File: src/rtl/cdc_req_ctrl_if.sv
`default_nettype none
// ============================================================================
// Module   : cdc_req_ctrl_if
// Brief    : Local valid/ready bundle plus remote req/ack/data for cdc_req_ctrl
// Revision : 1.0 - initial release
// ============================================================================
interface cdc_req_ctrl_if #(
  parameter int WIDTH = 32
);
  logic             valid_i;
  logic             ready_o;
  logic [WIDTH-1:0] data_i;
  logic [WIDTH-1:0] xdata_o;
  logic             xreq_o;
  logic             xack_async_i;
  logic             done_o;
  logic             timeout_o;
  logic             err_o;
  logic             clr_err_i;

  modport master (
    output valid_i, data_i, xack_async_i, clr_err_i,
    input  ready_o, xdata_o, xreq_o, done_o, timeout_o, err_o
  );

  modport slave (
    input  valid_i, data_i, xack_async_i, clr_err_i,
    output ready_o, xdata_o, xreq_o, done_o, timeout_o, err_o
  );
endinterface
`default_nettype wire

File: src/rtl/cdc_req_ctrl.sv
`default_nettype none
// ============================================================================
// Module   : cdc_req_ctrl
// Brief    : Source-side four-phase req/ack controller moving a WIDTH-bit word
//            into a foreign clock domain. Phase timeout / sticky error logic is
//            built only when CDC_REQ_CTRL_TIMEOUT_EN is defined.
// Revision : 1.0 - initial release
// ============================================================================
module cdc_req_ctrl #(
  parameter int WIDTH          = 32,
  parameter int TIMEOUT_CYCLES = 1023
) (
  input  wire logic     clk_i,
  input  wire logic     rst_i,
  cdc_req_ctrl_if.slave bus
);

  typedef enum logic [1:0] {
    S_IDLE = 2'd0,
    S_REQ  = 2'd1,
    S_REL  = 2'd2
  } state_t;

  state_t           r_state;
  state_t           w_state_nxt;
  logic             r_xreq;
  logic             w_xreq_nxt;
  logic [WIDTH-1:0] r_xdata;
  logic [WIDTH-1:0] w_xdata_nxt;
  logic             r_done;
  logic             w_done_nxt;
  logic             w_ready;
  logic             w_timeout;

  (* ASYNC_REG = "TRUE" *) logic r_ack_s1;
  (* ASYNC_REG = "TRUE" *) logic r_ack_s2;

  always_ff @(posedge clk_i) begin
    if (rst_i) begin
      r_ack_s1 <= 1'b0;
      r_ack_s2 <= 1'b0;
    end else begin
      r_ack_s1 <= bus.xack_async_i;
      r_ack_s2 <= r_ack_s1;
    end
  end

  // A stale ack left over from an interrupted transfer must drain first.
  assign w_ready = (r_state == S_IDLE) && !r_ack_s2;

`ifdef CDC_REQ_CTRL_TIMEOUT_EN
  localparam int                 c_CNT_W    = $clog2(TIMEOUT_CYCLES + 1);
  localparam logic [c_CNT_W-1:0] c_CNT_LAST = c_CNT_W'(TIMEOUT_CYCLES - 1);

  logic [c_CNT_W-1:0] r_cnt;
  logic [c_CNT_W-1:0] w_cnt_nxt;
  logic               r_timeout;
  logic               r_err;

  // Fires on the cycle the count would reach TIMEOUT_CYCLES, so each phase
  // gets exactly TIMEOUT_CYCLES cycles before the registered pulse.
  assign w_timeout = (r_cnt == c_CNT_LAST) &&
                     (((r_state == S_REQ) && !r_ack_s2) ||
                      ((r_state == S_REL) &&  r_ack_s2));

  always_comb begin
    w_cnt_nxt = r_cnt + 1'b1;
    if ((r_state == S_IDLE) || w_timeout || ((r_state == S_REQ) && r_ack_s2)) begin
      w_cnt_nxt = '0;
    end
  end

  always_ff @(posedge clk_i) begin
    if (rst_i) begin
      r_cnt     <= '0;
      r_timeout <= 1'b0;
      r_err     <= 1'b0;
    end else begin
      r_cnt     <= w_cnt_nxt;
      r_timeout <= w_timeout;
      if (w_timeout) begin
        r_err <= 1'b1;
      end else if (bus.clr_err_i) begin
        r_err <= 1'b0;
      end
    end
  end

  assign bus.timeout_o = r_timeout;
  assign bus.err_o     = r_err;
`else
  logic w_unused_clr;

  assign w_unused_clr  = bus.clr_err_i;
  assign w_timeout     = 1'b0;
  assign bus.timeout_o = 1'b0;
  assign bus.err_o     = 1'b0;
`endif

  always_comb begin
    w_state_nxt = r_state;
    w_xreq_nxt  = r_xreq;
    w_xdata_nxt = r_xdata;
    w_done_nxt  = 1'b0;
    case (r_state)
      S_IDLE: begin
        if (bus.valid_i && w_ready) begin
          w_xdata_nxt = bus.data_i;
          w_xreq_nxt  = 1'b1;
          w_state_nxt = S_REQ;
        end
      end
      S_REQ: begin
        if (r_ack_s2 || w_timeout) begin
          w_xreq_nxt  = 1'b0;
          w_state_nxt = S_REL;
        end
      end
      S_REL: begin
        if (!r_ack_s2) begin
          w_done_nxt  = 1'b1;
          w_state_nxt = S_IDLE;
        end
      end
      default: begin
        w_xreq_nxt  = 1'b0;
        w_state_nxt = S_IDLE;
      end
    endcase
  end

  always_ff @(posedge clk_i) begin
    if (rst_i) begin
      r_state <= S_IDLE;
      r_xreq  <= 1'b0;
      r_xdata <= '0;
      r_done  <= 1'b0;
    end else begin
      r_state <= w_state_nxt;
      r_xreq  <= w_xreq_nxt;
      r_xdata <= w_xdata_nxt;
      r_done  <= w_done_nxt;
    end
  end

  assign bus.ready_o = w_ready;
  assign bus.xreq_o  = r_xreq;
  assign bus.xdata_o = r_xdata;
  assign bus.done_o  = r_done;

endmodule
`default_nettype wire

File: src/flat_wrapper.sv
// flat-port wrapper written by rule: the top's interface ports become plain ports
module cdc_req_ctrl_flat 
#(
  parameter int WIDTH          = 32,
  parameter int TIMEOUT_CYCLES = 1023
)
  (clk_i, rst_i, bus_valid_i, bus_data_i, bus_xack_async_i, bus_clr_err_i, bus_ready_o, bus_xdata_o, bus_xreq_o, bus_done_o, bus_timeout_o, bus_err_o);
  cdc_req_ctrl_if #(.WIDTH(WIDTH)) bus_i ();
  input  wire logic clk_i;
  input  wire logic rst_i;
  input wire logic [$bits(bus_i.valid_i)-1:0] bus_valid_i;
  input wire logic [$bits(bus_i.data_i)-1:0] bus_data_i;
  input wire logic [$bits(bus_i.xack_async_i)-1:0] bus_xack_async_i;
  input wire logic [$bits(bus_i.clr_err_i)-1:0] bus_clr_err_i;
  output wire logic [$bits(bus_i.ready_o)-1:0] bus_ready_o;
  output wire logic [$bits(bus_i.xdata_o)-1:0] bus_xdata_o;
  output wire logic [$bits(bus_i.xreq_o)-1:0] bus_xreq_o;
  output wire logic [$bits(bus_i.done_o)-1:0] bus_done_o;
  output wire logic [$bits(bus_i.timeout_o)-1:0] bus_timeout_o;
  output wire logic [$bits(bus_i.err_o)-1:0] bus_err_o;
  assign bus_i.valid_i = bus_valid_i;
  assign bus_i.data_i = bus_data_i;
  assign bus_i.xack_async_i = bus_xack_async_i;
  assign bus_i.clr_err_i = bus_clr_err_i;
  assign bus_ready_o = bus_i.ready_o;
  assign bus_xdata_o = bus_i.xdata_o;
  assign bus_xreq_o = bus_i.xreq_o;
  assign bus_done_o = bus_i.done_o;
  assign bus_timeout_o = bus_i.timeout_o;
  assign bus_err_o = bus_i.err_o;
  cdc_req_ctrl #(.WIDTH(WIDTH), .TIMEOUT_CYCLES(TIMEOUT_CYCLES)) u_core (.clk_i(clk_i), .rst_i(rst_i), .bus(bus_i));
endmodule
File: config.mk
export PLATFORM = ihp-sg13g2
export DESIGN_NAME = cdc_req_ctrl_flat
export DESIGN_NICKNAME = d
export VERILOG_FILES = /design/src/rtl/cdc_req_ctrl_if.sv /design/src/rtl/cdc_req_ctrl.sv /design/src/flat_wrapper.sv
export SDC_FILE = /design/constraint.sdc
export NUM_CORES = 1
export LEC_CHECK = 0
export ABC_CLOCK_PERIOD_IN_PS = 2100
export BUFFER_PORTS_ARGS = -buffer_cell sg13g2_buf_2
export CORE_MARGIN = 22
export CORE_UTILIZATION = 40
export DETAILED_ROUTE_END_ITERATION = 12
export MAX_ROUTING_LAYER = Metal4
export PLACE_DENSITY = 0.76
export REMOVE_ABC_BUFFERS = 1
export SKIP_LAST_GASP = 1
export SYNTH_ARGS = -nofsm -noshare
export SYNTH_HDL_FRONTEND = slang
export SYNTH_SLANG_ARGS = --single-unit
export TNS_END_PERCENT = 50
File: constraint.sdc
create_clock -name clk_i -period 2.1 [get_ports clk_i]
set_input_delay 0.105 -clock clk_i [delete_from_list [all_inputs] [get_ports clk_i]]
set_output_delay 0.105 -clock clk_i [all_outputs]
set_load 0.01 [all_outputs]
# Word level (Yosys, flattened, before mapping)
# Cells that the tools add are included.
[classes]
eq_ne = 5
mux = 8
bitwise_logic = 1
n_reduce_logical = 8
[op_table]
columns = ["operator", "n"]
rows = [
  ["2-bit 2-to-1 mux", 3],
  ["2-bit case mux with 3 select lines", 1],
  ["3-bit AND reduction", 2],
  ["2-bit inequality test (second input constant)", 2],
  ["1-bit 2-to-1 mux", 3],
  ["1-bit case mux with 3 select lines", 1],
  ["2-bit by 1-bit equality test with 1-bit output (second input constant)", 1],
  ["2-bit equality test (second input constant)", 1],
  ["1-bit logical AND", 2],
  ["2-bit zero test", 1],
  ["2-bit by 1-bit inequality test with 1-bit output (second input constant)", 1],
  ["2-bit AND reduction", 1],
  ["2-bit OR reduction", 1],
  ["1-bit zero test", 1],
  ["1-bit inverter", 1],
]
[word_totals]
ff_bits = 38
inputBits = 37
out_inout_bits = 37
wordCells = 28

# Depth between registers and ports, before layout
[logic_depth]
word_depth = 5
mapped_depth = 5
depth_no_buf = 3

# Worst setup path before layout
# Ideal clock, no wire load.
[synth_timing]
path_type = "register -> register"
start = "reg u_core.r_state[1]"
end = "reg u_core.r_xdata[0] (netlist: u_core.bus.xdata_o[0])"
setup_ns = 0.122
arrival_time_ns = 0.690
t_required_ns = 1.978
path_slack_ns = 1.289
stages_incl_launch_ff = 6
n_path_buf = 2
period_less_slack_ns = 0.811
cell_sequence = "dfrbpq_1 > nor2_2 > and2_2 > buf_8 > buf_16 > mux2_1"
[synth_between]
elab_chain_cells = 4
[synth_lines]
columns = ["item", "line_no", "text"]
rows = [
  ["start, declared", "cdc_req_ctrl.sv:24", "state_t r_state;"],
  ["start signal, assigned", "cdc_req_ctrl.sv:139", "r_state <= w_state_nxt;"],
  ["2-bit zero test *", "cdc_req_ctrl.sv:49, cdc_req_ctrl.sv:105", ""],
  ["1-bit logical AND", "cdc_req_ctrl.sv:49", "assign w_ready = (r_state == S_IDLE) && !r_ack_s2;"],
  ["1-bit logical AND", "cdc_req_ctrl.sv:107", "if (bus.valid_i && w_ready) begin"],
  ["2-bit AND reduction (no line) *", "-", ""],
  ["end signal, assigned", "cdc_req_ctrl.sv:141", "r_xdata <= w_xdata_nxt;"],
  ["end, declared", "cdc_req_ctrl.sv:28", "logic [WIDTH-1:0] r_xdata;"],
]
# Every way passes the cells marked *; elsewhere a longest branch is shown, timed or not.
# A chain may end at the register's enable or synchronous reset.

# Worst setup path after layout
[layout_timing]
start = "reg u_core.r_state[1]"
end = "reg u_core.r_xdata[7] (netlist: u_core.bus.xdata_o[7])"
# Same word-level chain as after synthesis.

==> results.sh <==
export IMPL_fp_row_count=24
export IMPL_grt_antenna_before_repair=0
export IMPL_vias=1294
export IMPL_root_buffer="buf_4"
export IMPL_drv_fanout=0
export IMPL_tap_cells=0
export IMPL_io_buffers=70
export IMPL_netlist_area_sq_um=3430
export IMPL_drc=0
export IMPL_cts_setup_buffers=0
export IMPL_cts_htree_levels=3
export IMPL_wl_metal4_um=37
export IMPL_drive_above_1_share_pct=29.4
export IMPL_ys_flop_type="dfrbpq_1"
export IMPL_overflow=0
export IMPL_final_hold_viol_count=0
export IMPL_min_period_over_period_pct=50.4
export IMPL_ys_types=21
export IMPL_grt_max_degree=9
export IMPL_startpoint_type="flip-flop"
export IMPL_finalNetCount=323
export IMPL_setup_tns_ns=0
export IMPL_required_ns=2.21
export IMPL_die_area_sq_um=18600
export IMPL_grt_pass1_wl_um=9420
export IMPL_start_util_pct=41.0
export IMPL_area_growth_pct=27.1
export IMPL_avgViaCountPerCell=4.52
export IMPL_numCtsBuffers=9
export IMPL_drv_cap=0
export IMPL_synth_area_per_cell_sq_um=20.6
export IMPL_clockBufferDepth=2
export IMPL_min_path_type="input port to flip-flop"
export IMPL_dpl_hpwl_um=5160
export IMPL_diodes=0
export IMPL_worst_slew_pin_slew_ns=0.235
export IMPL_cp_max_fo=8
export IMPL_setup_viol=0
export IMPL_syn_inst=166
export IMPL_power_density_nw_per_um2=355
export IMPL_cts_hold_buf=0
export IMPL_route_antenna_remaining_nets=0
export IMPL_fill_cells=504
export IMPL_gp_congestion=0.626
export IMPL_placed_area_sq_um=4210
export IMPL_ys_ff_latch=38
export IMPL_firstDrtPassIters=4
export IMPL_dr_wl_metal3_um=2690
export IMPL_yosys_warnings=1
export IMPL_drt_iter0_markers=60
export IMPL_cts_resized=0
export IMPL_clk_pin_slew_ns=0.04
export IMPL_routedWlPerCell_um=22.0
export IMPL_cts_tree="built"
export IMPL_leakagePower_uw=0.269
export IMPL_fp_dieW_um=137
export IMPL_wl_metal2_um=3580
export IMPL_rsz0062_at_grt="false"
export IMPL_yosysSeqAreaShare_pct=54.3
export IMPL_die_h_um=137
export IMPL_status="completed"
export IMPL_core_sq_um=8360
export IMPL_design_area_sq_um=4350
export IMPL_grtUsageTotal_pct=6.85
export IMPL_io_pins=74
export IMPL_path_class="flip-flop to flip-flop"
export IMPL_clkLatencyLatePin_ns=0.22
export IMPL_ir_drop_v=0.00258
export IMPL_clock_fmax_mhz=944
export IMPL_p_total_uw=1550
export IMPL_cp_end_kind="flip-flop"
export IMPL_post_route_util_pct=52.1
export IMPL_skew_ns=0.00310
export IMPL_max_slew_margin_rel_pct=90.6
export IMPL_slew_violations=0
export IMPL_wirelength_um=6300
export IMPL_grt_pass1_vias=1455
export IMPL_cts_sinks=38
export IMPL_cp_data_arrival_time_ns=1.16
export IMPL_finalCriticalPeriod_ns=1.06
-- routing by layer --
metal / GRT usage (%) / share of wire (%) / up-vias
Metal5: - / 0 / -
Metal4: 0 / 0.59 / 0
Metal3: 7.34 / 43 / 8
Metal2: 13.1 / 57 / 526
Metal1: - / - / 760
-- final cells by class --
cell class                 count  area, sq um  share of cell area (%)
tie                           40          290                    6.67
timing repair buffer          85          744                    17.1
multi-input combinational    110         1300                    30.0
inverter                       2         10.9                   0.250
clock buffer                   9          131                    3.00
sequential                    38         1860                    42.8
clock inverter                 2         10.9                   0.250
-- registers in the layout, indices dropped and copies added, names as in the netlist --
register / flops
u_core.bus.done_o: 1
u_core.bus.xreq_o: 1
u_core.r_state: 2
u_core.r_ack_s1: 1
u_core.r_ack_s2: 1
u_core.bus.xdata_o: 32
-- critical path, stage by stage, from the launching register on --
cell and delay (ns):
dfrbpq_1 0.22, nor2_2 0.09, and2_2 0.18, buf_1 0.23, mux2_2 0.23
-- metrics by stage --
stage          cells  setup slack [ns]  hold slack (ns)
6_report         286              1.04           0.0345
5_1_grt          286             0.974          0.00907
4_1_cts          286              1.03           0.0225
3_5_place_dp     275              1.04            0.256
3_3_place_gp     275              1.04            0.247
2_1_floorplan    190              1.12            0.158
-- final timing paths --
check                                       start                    end  slack [ns]  cells past startpoint
worst max-delay path            u_core.r_state[1]  u_core.bus.xdata_o[7]        1.04                      4
worst min-delay path             bus_xack_async_i        u_core.r_ack_s1        0.03                      2
worst max register to register  u_core.r_state[1]  u_core.bus.xdata_o[7]        1.04                      4
worst min register to register    u_core.r_ack_s1        u_core.r_ack_s2        0.26                      1
-- cells by family (layout without fill, tap and decap cells) --
| kind of cell | after synthesis | in the layout | synth area share, % |
|---|---|---|---|
| other | 2 | 40 | 0.424 |
| multiplexers | 32 | 32 | 17.1 |
| XOR/XNOR | 1 | 1 | 0.424 |
| flip-flops | 38 | 38 | 54.3 |
| buffers and inverters | 16 | 98 | 7.15 |
| AND/OR/NAND/NOR | 74 | 74 | 19.8 |
| AO/OA/AOI/OAI | 3 | 3 | 0.794 |
-- synth_stat cells, types with 2 or more instances --
cell      number  area [sq um]
buf_1          9          65.3
buf_16         3           136
dfrbpq_1      38          1860
inv_1          2          10.9
mux2_1        30           544
mux2_2         2          39.9
nor2b_1       66           599
nor3_1         2          18.1
o21ai_1        2          18.1
-- cell usage in the layout, fill, tap and decap left out, drive strengths merged --
master,synthesis,layout
buf,14,94
nor2b,67,67
dfrbpq,38,38
tiehi,1,38
mux2,32,32
inv,2,4
nor3,2,2
o21ai,2,2
tielo,1,2
nor2,2,2
and2,1,1
nand2b,1,1
a21oi,1,1
nor4,1,1
xnor2,1,1
-- power by group --
part           internal [uW]  switching (uW)  total [uW]
registers               1030            14.3        1050
logic                    109            73.1         182
clock network            160             158         318
Note: power is estimated with default switching activity, not from simulation.
